$ cat config.mk
export PLATFORM = asap7
export DESIGN_NAME = uart_bus_master
export DESIGN_NICKNAME = d
export VERILOG_FILES = /design/src/rtl/uart_bus_master_pkg.sv /design/src/rtl/uart_bus_master_byte_if.sv /design/src/rtl/uart_bus_master_phy.sv /design/src/rtl/uart_bus_master.sv
export SDC_FILE = /design/constraint.sdc
export NUM_CORES = 1
export LEC_CHECK = 0
export ABC_CLOCK_PERIOD_IN_PS = 340
export BUFFER_PORTS_ARGS = -buffer_cell BUFx4_ASAP7_75t_R
export CAP_MARGIN = 20
export CORE_MARGIN = 1
export CORE_UTILIZATION = 54
export CORNER = TC
export CTS_BUF_LIST = BUFx4_ASAP7_75t_R BUFx8_ASAP7_75t_R
export DETAILED_ROUTE_END_ITERATION = 10
export GPL_ROUTABILITY_DRIVEN = 0
export PLACE_DENSITY = 0.84
export REMOVE_ABC_BUFFERS = 1
export SYNTH_ARGS = -nofsm -noshare
export SYNTH_HDL_FRONTEND = slang
export SYNTH_SLANG_ARGS = --single-unit
$ cat constraint.sdc
# times in ps, capacitances in fF
create_clock -name clk -period 340 [get_ports clk]
set_input_delay 0 -clock clk [delete_from_list [all_inputs] [get_ports clk]]
set_output_delay 0 -clock clk [all_outputs]
set_load 1 [all_outputs]
$ cat src/rtl/uart_bus_master_pkg.sv
// Shared constants and command FSM states for the serial bus master.
package uart_bus_master_pkg;

  localparam logic [7:0] CMD_WR  = 8'h57;
  localparam logic [7:0] CMD_RD  = 8'h52;
  localparam logic [7:0] RSP_OK  = 8'h4B;
  localparam logic [7:0] RSP_ERR = 8'h45;

  localparam int CNT_W = 16;

  typedef enum logic [2:0] {
    S_IDLE,
    S_ADDR,
    S_DATA,
    S_BUS,
    S_RWAIT,
    S_RESP
  } state_t;

endpackage

$ cat src/rtl/uart_bus_master_byte_if.sv
// Byte-level valid/ready link between the serial engines and the
// command FSM.
interface uart_bus_master_byte_if;

  logic [7:0] rx_data;
  logic       rx_valid;
  logic       rx_ferr;
  logic [7:0] tx_data;
  logic       tx_valid;
  logic       tx_ready;

  modport phy (
    output rx_data,
    output rx_valid,
    output rx_ferr,
    output tx_ready,
    input  tx_data,
    input  tx_valid
  );

  modport ctl (
    input  rx_data,
    input  rx_valid,
    input  rx_ferr,
    input  tx_ready,
    output tx_data,
    output tx_valid
  );

endinterface

$ cat src/rtl/uart_bus_master_phy.sv
// 8N1 receive and transmit bit engines; bit period is DIVIDER+1 clocks.
module uart_bus_master_phy
  import uart_bus_master_pkg::*;
#(
  parameter int DIVIDER = 215
) (
  input  logic                   clk,
  input  logic                   rst_i,
  input  logic                   rxd,
  output logic                   txd,
  uart_bus_master_byte_if.phy    bif
);

  localparam logic [CNT_W-1:0] FULL = CNT_W'(DIVIDER);
  localparam logic [CNT_W-1:0] HALF = CNT_W'(DIVIDER / 2);

  logic [1:0]       rx_sync;
  logic             rx_s;
  logic             rx_busy;
  logic [CNT_W-1:0] rx_cnt;
  logic [3:0]       rx_bit;
  logic [7:0]       rx_sh;
  logic             rx_vld;
  logic             rx_err;

  logic             tx_busy;
  logic [9:0]       tx_sh;
  logic [CNT_W-1:0] tx_cnt;
  logic [3:0]       tx_bit;

  assign rx_s = rx_sync[1];

  always_ff @(posedge clk) begin
    if (rst_i) begin
      rx_sync <= 2'b11;
      rx_busy <= 1'b0;
      rx_cnt  <= '0;
      rx_bit  <= '0;
      rx_sh   <= '0;
      rx_vld  <= 1'b0;
      rx_err  <= 1'b0;
    end else begin
      rx_sync <= {rx_sync[0], rxd};
      rx_vld  <= 1'b0;
      rx_err  <= 1'b0;
      if (!rx_busy) begin
        if (!rx_s) begin
          rx_busy <= 1'b1;
          rx_cnt  <= HALF;
          rx_bit  <= '0;
        end
      end else if (rx_cnt != '0) begin
        rx_cnt <= rx_cnt - 1'b1;
      end else begin
        rx_cnt <= FULL;
        rx_bit <= rx_bit + 1'b1;
        unique case (1'b1)
          (rx_bit == 4'd0): begin
            if (rx_s) rx_busy <= 1'b0;
          end
          (rx_bit == 4'd9): begin
            rx_busy <= 1'b0;
            rx_vld  <= rx_s;
            rx_err  <= !rx_s;
          end
          default: rx_sh <= {rx_s, rx_sh[7:1]};
        endcase
      end
    end
  end

  assign bif.rx_data  = rx_sh;
  assign bif.rx_valid = rx_vld;
  assign bif.rx_ferr  = rx_err;

  // Idle shift register holds ones so txd rests high.
  always_ff @(posedge clk) begin
    if (rst_i) begin
      tx_busy <= 1'b0;
      tx_sh   <= '1;
      tx_cnt  <= '0;
      tx_bit  <= '0;
    end else if (!tx_busy) begin
      if (bif.tx_valid) begin
        tx_busy <= 1'b1;
        tx_sh   <= {1'b1, bif.tx_data, 1'b0};
        tx_cnt  <= FULL;
        tx_bit  <= '0;
      end
    end else if (tx_cnt != '0) begin
      tx_cnt <= tx_cnt - 1'b1;
    end else begin
      tx_cnt <= FULL;
      tx_bit <= tx_bit + 1'b1;
      tx_sh  <= {1'b1, tx_sh[9:1]};
      if (tx_bit == 4'd9) tx_busy <= 1'b0;
    end
  end

  assign txd          = tx_sh[0];
  assign bif.tx_ready = !tx_busy;

endmodule

$ cat src/rtl/uart_bus_master.sv
// Serial command to stb/ack bus bridge. Define UART_BUS_MASTER_TIMEOUT_EN
// to abort unacknowledged bus cycles after 65535 clocks.
module uart_bus_master
  import uart_bus_master_pkg::*;
#(
  parameter int DIVIDER    = 215,
  parameter int READ_DELAY = 1
) (
  input  logic        clk,
  input  logic        rst_i,
  input  logic        rxd,
  output logic        txd,
  output logic [31:0] adr_o,
  output logic [31:0] dat_o,
  output logic [3:0]  sel_o,
  output logic        we_o,
  output logic        stb_o,
  input  logic [31:0] dat_i,
  input  logic        ack_i,
  output logic        busy_o
);

  uart_bus_master_byte_if bif ();

  uart_bus_master_phy #(
    .DIVIDER(DIVIDER)
  ) u_phy (
    .clk   (clk),
    .rst_i (rst_i),
    .rxd   (rxd),
    .txd   (txd),
    .bif   (bif)
  );

  state_t      state, state_n;
  logic        is_wr, is_wr_n;
  logic [1:0]  byte_cnt, cnt_n;
  logic [31:0] adr_n, dat_n;
  logic        stb_n, we_n;
  logic [31:0] rsp_q, rsp_n;
  logic [2:0]  rsp_cnt, rsp_cnt_n;
  logic        tx_valid;

`ifdef UART_BUS_MASTER_TIMEOUT_EN
  localparam logic [15:0] TMO_LAST = 16'hFFFE;
  logic [15:0] tmo, tmo_n;

  always_ff @(posedge clk) begin
    if (rst_i) tmo <= '0;
    else       tmo <= tmo_n;
  end
`endif

  assign sel_o        = 4'b1111;
  assign busy_o       = (state != S_IDLE);
  assign bif.tx_data  = rsp_q[31:24];
  assign bif.tx_valid = tx_valid;

  always_ff @(posedge clk) begin
    if (rst_i) begin
      state    <= S_IDLE;
      is_wr    <= 1'b0;
      byte_cnt <= '0;
      adr_o    <= '0;
      dat_o    <= '0;
      stb_o    <= 1'b0;
      we_o     <= 1'b0;
      rsp_q    <= '0;
      rsp_cnt  <= '0;
    end else begin
      state    <= state_n;
      is_wr    <= is_wr_n;
      byte_cnt <= cnt_n;
      adr_o    <= adr_n;
      dat_o    <= dat_n;
      stb_o    <= stb_n;
      we_o     <= we_n;
      rsp_q    <= rsp_n;
      rsp_cnt  <= rsp_cnt_n;
    end
  end

  always_comb begin
    state_n   = state;
    is_wr_n   = is_wr;
    cnt_n     = byte_cnt;
    adr_n     = adr_o;
    dat_n     = dat_o;
    stb_n     = stb_o;
    we_n      = we_o;
    rsp_n     = rsp_q;
    rsp_cnt_n = rsp_cnt;
    tx_valid  = 1'b0;
`ifdef UART_BUS_MASTER_TIMEOUT_EN
    tmo_n     = tmo;
`endif
    unique case (state)
      S_IDLE: begin
        if (bif.rx_valid &&
            (bif.rx_data == CMD_WR || bif.rx_data == CMD_RD)) begin
          is_wr_n = (bif.rx_data == CMD_WR);
          cnt_n   = '0;
          state_n = S_ADDR;
        end
      end
      S_ADDR: begin
        if (bif.rx_ferr) begin
          state_n = S_IDLE;
        end else if (bif.rx_valid) begin
          adr_n = {adr_o[23:0], bif.rx_data};
          cnt_n = byte_cnt + 1'b1;
          if (byte_cnt == 2'd3) begin
            if (is_wr) begin
              state_n = S_DATA;
            end else begin
              stb_n   = 1'b1;
              we_n    = 1'b0;
              state_n = S_BUS;
`ifdef UART_BUS_MASTER_TIMEOUT_EN
              tmo_n   = '0;
`endif
            end
          end
        end
      end
      S_DATA: begin
        if (bif.rx_ferr) begin
          state_n = S_IDLE;
        end else if (bif.rx_valid) begin
          dat_n = {dat_o[23:0], bif.rx_data};
          cnt_n = byte_cnt + 1'b1;
          if (byte_cnt == 2'd3) begin
            stb_n   = 1'b1;
            we_n    = 1'b1;
            state_n = S_BUS;
`ifdef UART_BUS_MASTER_TIMEOUT_EN
            tmo_n   = '0;
`endif
          end
        end
      end
      S_BUS: begin
        if (ack_i) begin
          stb_n = 1'b0;
          we_n  = 1'b0;
          if (is_wr) begin
            rsp_n     = {RSP_OK, 24'h0};
            rsp_cnt_n = 3'd1;
            state_n   = S_RESP;
          end else if (READ_DELAY == 0) begin
            rsp_n     = dat_i;
            rsp_cnt_n = 3'd4;
            state_n   = S_RESP;
          end else begin
            state_n = S_RWAIT;
          end
        end
`ifdef UART_BUS_MASTER_TIMEOUT_EN
        else if (tmo == TMO_LAST) begin
          stb_n     = 1'b0;
          we_n      = 1'b0;
          rsp_n     = {RSP_ERR, 24'h0};
          rsp_cnt_n = 3'd1;
          state_n   = S_RESP;
        end else begin
          tmo_n = tmo + 1'b1;
        end
`endif
      end
      // Responder data is registered on the ack cycle.
      S_RWAIT: begin
        rsp_n     = dat_i;
        rsp_cnt_n = 3'd4;
        state_n   = S_RESP;
      end
      S_RESP: begin
        if (bif.tx_ready) begin
          if (rsp_cnt != 3'd0) begin
            tx_valid  = 1'b1;
            rsp_n     = {rsp_q[23:0], 8'h00};
            rsp_cnt_n = rsp_cnt - 1'b1;
          end else begin
            state_n = S_IDLE;
          end
        end
      end
      default: state_n = S_IDLE;
    endcase
  end

endmodule

==> metrics.md, run 1 <==
| Metric | Value |
|---|---|
| Area growth from synthesis to layout | `17.0%` |
| Detailed-router iteration count before antenna repair | `4` |
| Fillers | `between 1k and 1.5k` |
| Length of routed M4 wiring | `about 180 um` |
| Drt drc | `0` |
| # rows | `between 50 and 60` |
| Clk buf depth | `2` |
| CP top delay family | `simple AND/OR/NAND/NOR gates` |
| Max Freq | `about 3100 MHz` |
| Max incr delay on CP | `approximately 74 ps` |
| Commonest non-fill, non-tap cell in the layout | `DFFHQNx1` |
| Worst R2R End | `rsp_q[6]$_SDFFE_PP0P_` |
| Worst r2r src | `state[0]$_SDFFE_PP0P_` |
| Die Ht | `between 15 and 20 um` |
| Worst setup path end | `rsp_q[6]$_SDFFE_PP0P_` |
| CTS tree | `built` |
| DRT iter0 DRCs | `220` |
| Crit-path cells | `BUFx3 -> OR4x1 -> AND2x4 -> NAND2x2 -> AO32x1 -> BUFx2` |
| Worst Hold Depth | `6` |
| Total power | `about 1.2 mW` |
| Setup TNS | `0 ps` |
| Wire per inst | `1.98 um` |
| CP startpoint | `state[0]$_SDFFE_PP0P_` |
| Initial Util | `0.554` |
| CP Max Fanout | `24` |
| Reg clk slew, reported paths | `21 ps` |
| Setup Buffers After CTS | `0` |
| Core Area | `roughly 220 um2` |
| Peak supply drop | `between 4 and 5 mV` |
| Largest net degree at the start of global routing | `between 60 and 70` |
| Startpoint Class | `register` |
| Number of global-route vias before repair | `8264` |
| First-pass GRT wire length | `3880 um` |
| Worst-Skew Late Latency | `just over 80 ps` |
| CP max-delay cell | `DFFHQNx1` |
| Critical path buffers and inverters | `2` |
| M2 WL | `between 900 and 1000 um` |
| Sequential fraction of the synthesis area | `0.399` |
| Slew margin rel. | `0.398` |
| DRT Wirelength | `2410 um` |
| Final Non-Filler Cells | `about 1.2k` |
| Hold Crit Class | `in2reg` |
| Worst R2R Setup Slack | `about 21 ps` |
| Main synth FF type | `DFFHQNx1` |
| Main area contributors after synthesis | `DFFHQNx1, OA211x2, AO21x1, INVx1, AOI211x1` |
| Setup CP Type | `reg2reg` |
| Synth area leader | `DFFHQNx1` |
| Critical path depth in cells | `6` |
| Max-slew violation count | `0` |
| Routed vias | `between 9k and 10k` |
| Worst Path Required | `between 400 and 500 ps` |
| Post-route ant nets | `0` |
| Post-detail-place hpwl | `between 1500 and 2000 um` |
| Most frequent cells in the layout | `DFFHQNx1, INVx1, BUFx4, OA211x2, BUFx2` |
| CTS root buf | `BUFx4` |
| Buffers on Ports | `between 100 and 150` |
| Leakage | `roughly 150 nW` |
| Synthesized area | `124 um2` |
| Ant diodes | `0` |
| Routed vias/inst | `7.42` |
| Layout Nets | `1133` |
| Tmin final | `between 300 and 400 ps` |
| Setup violators final | `0` |
| RSZ-0062 raised after global routing | `no` |
| Worst Max-Slew Pin Slew | `around 190 ps` |
| Post-Place Cells | `around 1.1k` |
| Total CTS buffers | `17` |
| Status | `finished clean` |
| Yosys cell types | `between 40 and 50` |
| Max-cap violations | `0` |
| Async set-or-reset flop fraction in the synthesized netlist | `0` |
| DR WL M3 | `between 1000 and 1500 um` |
| R2R depth | `6` |
| Synth top area share | `0.399` |
| Final hold vios | `0` |
| Max layer used | `M5` |
| Arr. time, crit path | `between 300 and 400 ps` |
| Power per cell area | `roughly 8400 nW/um2` |
| Synth Warn # | `1` |
| Clock sinks | `between 150 and 200` |
| Final period util | `0.938` |
| CTS H-Tree Depth | `4` |
| Die area | `~290 um2` |
| Register area | `49.6 um2` |
| Clock Skew | `approximately 6.5 ps` |
| Type of destination of the critical path | `register` |
| Share of cells above drive strength 1 | `0.414` |
| Multi-input gate area | `between 60 and 70 um2` |
| Total GRT Usage | `0.0971` |
| GRT Residual Overflow | `0` |
| Post-Syn Area per Cell | `approximately 0.13 um2` |
| IO Pins | `~110` |
| Cells after synthesis | `between 900 and 1k` |
| Number of synthesized register bits | `between 150 and 200` |
| Die Wd | `around 17 um` |
[power by group]
| part | internal [mW] | switching (mW) |
|---|---|---|
| Sequential | 0.603 | 0.0107 |
| Combinational | 0.0736 | 0.0789 |
| Clock | 0.201 | 0.253 |
[worst register-to-register path, stage delays in order, from the launching register on]
cell      delay, ps
DFFHQNx1         74
BUFx3            39
OR4x1            46
AND2x4           25
NAND2x2          51
AO32x1           52
BUFx2            21
[cell usage after synthesis (20+ instances only)]
library cell  count
DFFHQNx1        170
OA211x2          85
BUFx2            57
INVx1           128
AND4x1           31
AND3x1           54
NAND2x1          40
OA22x2           24
NOR2x1           34
AOI211x1         31
OR3x1            20
AO21x1           69
OR2x2            35
[registers in the layout (all words and copies together), names as in the netlist]
signal,flops
adr_o,32
byte_cnt,2
dat_o,32
is_wr,1
rsp_cnt,3
rsp_q,32
state,3
stb_o,1
u_phy.bif.rx_data,8
u_phy.bif.rx_ferr,1
u_phy.bif.rx_valid,1
u_phy.rx_bit,4
u_phy.rx_busy,1
u_phy.rx_cnt,16
u_phy.rx_sync,2
u_phy.tx_bit,4
u_phy.tx_busy,1
u_phy.tx_cnt,16
u_phy.tx_sh,9
we_o,1
[cells by family after synthesis]
| logic type | after synthesis | share of synthesized area |
|---|---|---|
| buf+inv | 205 | 0.0963 |
| xor+xnor | 9 | 0.0116 |
| other cells | 1 | 0.000352 |
| compound gates | 289 | 0.283 |
| flops | 170 | 0.399 |
| simple gates | 273 | 0.210 |
[area by class of cell]
type / instances / share of cell area
Multi-Input combinational cell: 571 / 0.431
Tie cell: 4 / 0.00120
Tap cell: 110 / 0.0221
Timing Repair Buffer: 204 / 0.128
Inverter: 129 / 0.0390
Sequential cell: 170 / 0.341
Clock buffer: 18 / 0.0212
Clock inverter: 14 / 0.0162
[metrics by stage]
stage | util | setup slack (ps) | area [um2] | hold WS (ps)
after floorplan | - | -91.6 | 118 | -5.29
after global placement | 0.601 | 31.1 | 135 | 34.1
after detailed placement | 0.601 | 28.5 | 135 | 33.7
after CTS | 0.647 | 13.8 | 145 | 0.543
after global routing | 0.648 | 13.1 | 145 | 0.779
final | 0.648 | 21.2 | 145 | 1.57
[how the worst min path moves through the flow]
stage	startpoint	endpoint	slack, ps
after CTS	dat_i[15]	rsp_q[15]$_SDFFE_PP0P_	0.5
after global routing	dat_i[22]	rsp_q[22]$_SDFFE_PP0P_	0.8
final	dat_i[31]	rsp_q[31]$_SDFFE_PP0P_	2
after detailed placement	rst_i	u_phy.rx_cnt[10]$_SDFFE_PP0P_	34
after floorplan	rst_i	is_wr$_SDFFE_PP0P_	-5
after global placement	rxd	u_phy.rx_sync[0]$_SDFF_PP1_	34
[timing repair]
item / 4_1_cts / 5_1_grt
hold buffers: 67 / 3
endpoints found under the hold margin: 43 / 3
endpoints found under the setup margin: 0 / 2
resized for setup: 0 / 1
[routing by layer]
layer / global-route usage / up-vias
M1: - / 3627
M2: 0.219 / 4871
M3: 0.203 / 463
M4: 0.0248 / 89
M5: 0.0237 / 0
M6: 0 / 0
M7: 0 / -
Note: power is estimated with default switching activity, not from simulation.
==> run 2: changes to the inputs <==
Settings changed: BUFFER_PORTS_ARGS -buffer_cell BUFx4_ASAP7_75t_R to -buffer_cell BUFx2_ASAP7_75t_R.
==> metrics.md, run 2 (same netlist as run 1, synthesis figures left out) <==
| Metric | Value |
|---|---|
| CP Max Fanout | `22 (-8.3%)` |
| Clk buf depth | `2 (unchanged)` |
| Initial Util | `0.554 (unchanged)` |
| Worst R2R Setup Slack | `14 ps (-7 ps)` |
| Worst slack, placed | `31.0 ps (+2.51 ps)` |
| First-pass GRT wire length | `4060 um (+4.6%)` |
| CTS tree | `built` |
| Max Freq | `3070 MHz (-2.1%)` |
| Fin area | `143 um2 (-1.4%)` |
| Net Sw Frac | `0.281 (+0.000660)` |
| Final Non-Filler Cells | `1237 (+1.4%)` |
| IO Pins | `108 (unchanged)` |
| Peak supply drop | `3.62 mV (-13%)` |
| Max-slew violation count | `0 (unchanged)` |
| Share of cells above drive strength 1 | `0.421 (+0.00796)` |
| Detailed-router iteration count before antenna repair | `6 (+2)` |
| Die area | `295 um2 (unchanged)` |
| Worst R2R End | `rsp_q[2]$_SDFFE_PP0P_` |
| Total CTS buffers | `17 (unchanged)` |
| Post-Place Cells | `1118 (unchanged)` |
| Routed vias | `9257 (+2.3%)` |
| DRT iter0 DRCs | `235 (+6.8%)` |
| Drt drc | `0 (unchanged)` |
| Setup violators final | `0 (unchanged)` |
| Tmin final | `326 ps (+6.95 ps)` |
| Post-detail-place hpwl | `1600 um (+2.3%)` |
| GRT Residual Overflow | `0 (unchanged)` |
| Worst hold margin | `2.90 ps (+1.32 ps)` |
| Most frequent cells in the layout | `BUFx2, DFFHQNx1, INVx1, OA211x2, AO21x1` |
| Die Ht | `17.2 um (unchanged)` |
| CTS resizes | `0 (unchanged)` |
| RSZ-0062 raised after global routing | `no` |
| CP max-delay cell | `DFFHQNx1` |
| Multi-input gate area | `62.7 um2 (unchanged)` |
| Internal | `875 uW (-0.35%)` |
| Crit-path cells | `INVx1 -> OR4x1 -> AND2x4 -> NAND2x2 -> AO32x1 -> BUFx2` |
| CTS root buf | `BUFx4` |
| R2R depth | `6 (unchanged)` |
| Reg clk slew, reported paths | `21 ps (about the same)` |
| Status | `finished clean` |
| Buffers on Ports | `103 (unchanged)` |
| Worst-Skew Late Latency | `81 ps (about the same)` |
| Max-cap violations | `0 (unchanged)` |
| Arr. time, crit path | `394 ps (+6 ps)` |
| Core Area | `225 um2 (unchanged)` |
| Commonest non-fill, non-tap cell in the layout | `BUFx2` |
| Leakage | `145 nW (-5.0%)` |
| Area growth from synthesis to layout | `15.4%` |
| Worst Hold Depth | `6 (unchanged)` |
| Largest net degree at the start of global routing | `76 (+15%)` |
| Register area | `49.6 um2 (about the same)` |
| Slew margin rel. | `0.635 (+0.237)` |
| Routed vias/inst | `7.48 (+0.88%)` |
| Biggest regs | `adr_o: 32 flops, dat_o: 32 flops, rsp_q: 32 flops` |
| Wire per inst | `2.03 um (+2.8%)` |
| Hold Crit Class | `in2reg` |
| Post-route ant nets | `0 (unchanged)` |
| Die Wd | `17.2 um (unchanged)` |
| Startpoint Class | `register` |
| Part of the power in registers | `0.504 (about the same)` |
| Max incr delay on CP | `89 ps (+15 ps)` |
| Worst Hold Endpoint | `we_o$_SDFFE_PP0P_` |
| Final period util | `0.958 (+0.0204)` |
| M2 WL | `906 um (-1.6%)` |
| Switch Pwr | `342 uW (about the same)` |
| DRT Wirelength | `2510 um (+4.2%)` |
| Worst r2r src | `state[1]$_SDFFE_PP0P_` |
| Comb power frac | `0.122 (-0.003)` |
| Clock sinks | `170 (unchanged)` |
| Clock Skew | `6.14 ps (-0.332 ps)` |
| Setup CP Type | `reg2reg` |
| Post-DP Area | `132 um2 (-2.3%)` |
| Fillers | `1092 (+2.2%)` |
| DR WL M3 | `1310 um (+5.4%)` |
| Worst Max-Slew Pin Slew | `117 ps (-75.9 ps)` |
| Number of global-route vias before repair | `8653 (+4.7%)` |
| Power per cell area | `8490 nW/um2 (+1.1%)` |
| Worst Path Required | `408 ps (about the same)` |
| Type of destination of the critical path | `register` |
| Length of routed M4 wiring | `223 um (+23%)` |
| Final hold vios | `0 (unchanged)` |
| CTS H-Tree Depth | `4 (unchanged)` |
| Worst setup margin | `14.2 ps (-6.95 ps)` |
| Ant diodes | `0 (unchanged)` |
| Hold_sp | `ack_i` |
| Final core utilization | `0.639 (-0.00896)` |
| Layout Nets | `1150 (+1.5%)` |
| # rows | `55 (unchanged)` |
| Total GRT Usage | `0.102 (+0.00477)` |
| Clock power share | `0.373 (about the same)` |
-- run 2: cell count changes in the layout (fill, tap and decap cells not counted), moves of 2 or more --
cell,change
BUFx2,+120
BUFx4,-103
INVx6,+3
BUFx3,+2
BUFx6f,-2
CKINVDCx5p33,-2
CKINVDCx6p67,+2
INVx4,-2
-- run 2: worst max path at each step --
stage                          startpoint                       to  slack [ps]
global placement    state[1]$_SDFFE_PP0P_   rsp_q[22]$_SDFFE_PP0P_          38
global route        state[1]$_SDFFE_PP0P_    rsp_q[2]$_SDFFE_PP0P_           2
finish              state[1]$_SDFFE_PP0P_    rsp_q[2]$_SDFFE_PP0P_          14
CTS                 state[1]$_SDFFE_PP0P_    rsp_q[0]$_SDFFE_PP0P_          21
detailed placement  state[1]$_SDFFE_PP0P_   rsp_q[19]$_SDFFE_PP0P_          31
floorplan           state[2]$_SDFFE_PP0P_  rsp_cnt[2]$_SDFFE_PP0P_         -92
-- run 2: power by group through the flow --
stage          combinational [mW]  clock (mW)  sequential, mW
2_1_floorplan              0.0908           0           0.643
3_3_place_gp                0.130           0           0.638
3_5_place_dp                0.131           0           0.638
4_1_cts                     0.148       0.459           0.614
5_1_grt                     0.156       0.474           0.614
6_report                    0.149       0.454           0.614
-- run 2: cell type report --
cell class	count	area share
Clock inverter	14	0.0157
Multi-Input combinational cell	571	0.437
Sequential cell	170	0.346
Clock buffer	18	0.0215
Timing Repair Buffer	221	0.117
Tap cell	110	0.0224
Inverter	129	0.0395
Tie cell	4	0.00122
-- run 2: metrics by stage --
| step | total power [mW] | TNS (ps) |
|---|---|---|
| 2_1_floorplan | 0.733 | -5838 |
| 3_3_place_gp | 0.768 | 0 |
| 3_5_place_dp | 0.769 | 0 |
| 4_1_cts | 1.22 | 0 |
| 5_1_grt | 1.24 | 0 |
| 6_report | 1.22 | 0 |
-- run 2: critical path, delay by kind of cell (launching register included) --
kind            cells  cell delay [ps]
buf+inv             2               56
flops               1               89
compound gates      1               45
simple gates        3              117
-- run 2: timing repair --
action / CTS / global route
hold buffers: 87 / 0
hold endpoints to repair: 46 / 0
setup buffers: 0 / 0
-- run 2: routing by layer --
layer | part of all wire | global-route usage | up-vias
M7 | 0 | 0 | -
M6 | 0 | 0 | 0
M5 | 0.030 | 0.0241 | 2
M4 | 0.089 | 0.0287 | 88
M3 | 0.52 | 0.214 | 524
M2 | 0.36 | 0.226 | 4982
M1 | - | - | 3661
==> run 3: changes to the inputs <==
Settings changed: GPL_TIMING_DRIVEN set to 0, SLEW_MARGIN set to 20.
==> metrics.md, run 3 (same netlist as run 1, synthesis figures left out) <==
| Metric | Value |
|---|---|
| Status | `finished clean` |
| Worst Path Required | `406 ps (-2 ps)` |
| IO Pins | `108 (unchanged)` |
| Drt drc | `0 (unchanged)` |
| Die area | `295 um2 (unchanged)` |
| Total GRT Usage | `0.102 (+0.000552)` |
| CP startpoint | `state[1]$_SDFFE_PP0P_` |
| Power per cell area | `8530 nW/um2 (+0.48%)` |
| Clock Skew | `6.00 ps (-0.137 ps)` |
| Reg clk slew, reported paths | `20 ps (about the same)` |
| Setup CP Type | `reg2reg` |
| Worst-Skew Late Latency | `81 ps (about the same)` |
| Share of cells above drive strength 1 | `0.428 (+0.00697)` |
| Most frequent cells in the layout | `BUFx2, DFFHQNx1, INVx1, OA211x2, AO21x1` |
| Buffers on Ports | `103 (unchanged)` |
| Final hold vios | `0 (unchanged)` |
| Core Area | `225 um2 (unchanged)` |
| Post-route ant nets | `0 (unchanged)` |
| DRT Wirelength | `2550 um (+1.6%)` |
| DRT iter0 DRCs | `303 (+29%)` |
| Max-slew violation count | `0 (unchanged)` |
| Peak supply drop | `3.59 mV (-0.89%)` |
| Crit-path cells | `NAND2x2 -> NOR2x1 -> OR3x4 -> NAND2x2 -> BUFx6f -> OA211x2` |
| Final period util | `0.984 (+0.0256)` |
| Initial Util | `0.554 (unchanged)` |
| Max-cap violations | `0 (unchanged)` |
| Setup violators final | `0 (unchanged)` |
| Routed vias/inst | `7.66 (+2.3%)` |
| Layout Nets | `1141 (-0.78%)` |
| CTS root buf | `BUFx4` |
| Ant diodes | `0 (unchanged)` |
| Biggest regs | `adr_o: 32 flops, dat_o: 32 flops, rsp_q: 32 flops` |
| Setup TNS | `0 ps (unchanged)` |
| CP top delay family | `simple AND/OR/NAND/NOR gates` |
| GRT Residual Overflow | `0 (unchanged)` |
| Wire per inst | `2.08 um (+2.4%)` |
| Die Ht | `17.2 um (unchanged)` |
| Worst r2r src | `state[1]$_SDFFE_PP0P_` |
| Routed vias | `9404 (+1.6%)` |
| CTS tree | `built` |
| Critical path buffers and inverters | `1 (-1)` |
| Largest net degree at the start of global routing | `65 (-14%)` |
| CP Max Fanout | `15 (-32%)` |
| Detailed-router iteration count before antenna repair | `4 (-2)` |
| First-pass GRT wire length | `4070 um (+0.27%)` |
| Fillers | `1032 (-5.5%)` |
| Post-detail-place hpwl | `1520 um (-5.0%)` |
| Max Freq | `2990 MHz (-2.6%)` |
| Clock sinks | `170 (unchanged)` |
| Hold_sp | `ack_i` |
| Type of destination of the critical path | `register` |
| Area growth from synthesis to layout | `16.4%` |
| Commonest non-fill, non-tap cell in the layout | `BUFx2` |
| CP max-delay cell | `DFFHQNx2` |
| Startpoint Class | `register` |
| Die Wd | `17.2 um (unchanged)` |
| # rows | `55 (unchanged)` |
| Max incr delay on CP | `92 ps (+3 ps)` |
| CTS H-Tree Depth | `4 (unchanged)` |
| Worst Max-Slew Pin Slew | `144 ps (+27.7 ps)` |
| Crit-path most repeated cell | `NAND2x2` |
| Leakage | `146 nW (+0.76%)` |
| Clk buf depth | `2 (unchanged)` |
| Total power | `1.23 mW (+1.4%)` |
| Number of global-route vias before repair | `8455 (-2.3%)` |
| Tmin final | `334 ps (+8.70 ps)` |
| Total CTS buffers | `17 (unchanged)` |
| Arr. time, crit path | `400 ps (+7 ps)` |
| Hold Crit Class | `in2reg` |
| Slew margin rel. | `0.549 (-0.0865)` |
[run 3: changes by cell type in the layout (fill, tap and decap cells not counted), moves of 3 or more]
cell / before / now
DFFHQNx2: 0 / 3
INVx4: 0 / 3
BUFx3: 28 / 8
BUFx6f: 3 / 8
DFFHQNx1: 170 / 166
INVx6: 6 / 3
NAND2x2: 3 / 6
[run 3: power by group]
part           total (mW)  internal (mW)  switching, mW
Combinational       0.164         0.0826         0.0810
Sequential          0.618          0.603         0.0141
Clock               0.452          0.198          0.255
Total                1.23          0.884          0.350
[run 3: final cells by class]
class / count / area, um2 / share of cell area
Inverter: 129 / 5.74 / 0.0397
Timing Repair Buffer: 209 / 16.8 / 0.116
Clock buffer: 18 / 3.00 / 0.0208
Clock inverter: 14 / 2.81 / 0.0194
Sequential cell: 170 / 49.6 / 0.343
Multi-Input combinational cell: 574 / 63.3 / 0.437
Tie cell: 4 / 0.175 / 0.00121
Tap cell: 110 / 3.21 / 0.0222
[run 3: through the flow]
step,cells,worst slack (ps),hold slack [ps],area [um2],utilization
after floorplan,874,-91.6,-5.29,118,-
after global placement,1087,-404,26.7,129,0.574
after global routing,1228,-0.286,0.177,145,0.644
after CTS,1222,5.32,0.461,144,0.641
final,1228,5.51,3.11,145,0.644
after detailed placement,1093,-164,26.7,130,0.581
[run 3: routing by layer]
| layer | global-route usage | vias up | part of all wire | wire length (um) |
|---|---|---|---|---|
| M1 | - | 3647 | - | - |
| M2 | 0.232 | 5086 | 0.37 | 953 |
| M3 | 0.213 | 580 | 0.52 | 1320 |
| M4 | 0.0243 | 91 | 0.079 | 201 |
| M5 | 0.0270 | 0 | 0.031 | 78 |
| M6 | 0 | 0 | 0 | 0 |
| M7 | 0 | - | 0 | 0 |
[run 3: worst paths after layout]
path                                       to  slack, ps  cells after the start
setup / recovery      rsp_cnt[2]$_SDFFE_PP0P_          6                      6
hold / removal              we_o$_SDFFE_PP0P_          3                      6
setup reg to reg      rsp_cnt[2]$_SDFFE_PP0P_          6                      6
hold reg to reg   u_phy.rx_sync[1]$_SDFF_PP1_         46                      1
[run 3: timing repair]
action	4_1_cts	5_1_grt
setup endpoints to repair	86	20
setup buffers	6	6
gates resized for setup	15	2
pin swaps	4	0
cloned	3	0
hold endpoints to repair	56	0
hold buffers	88	0
[run 3: worst min-delay path: cells and delay by family]
family | cells | cell delay, ps
compound gates | 2 | 29
buf+inv | 3 | 51
simple gates | 1 | 16
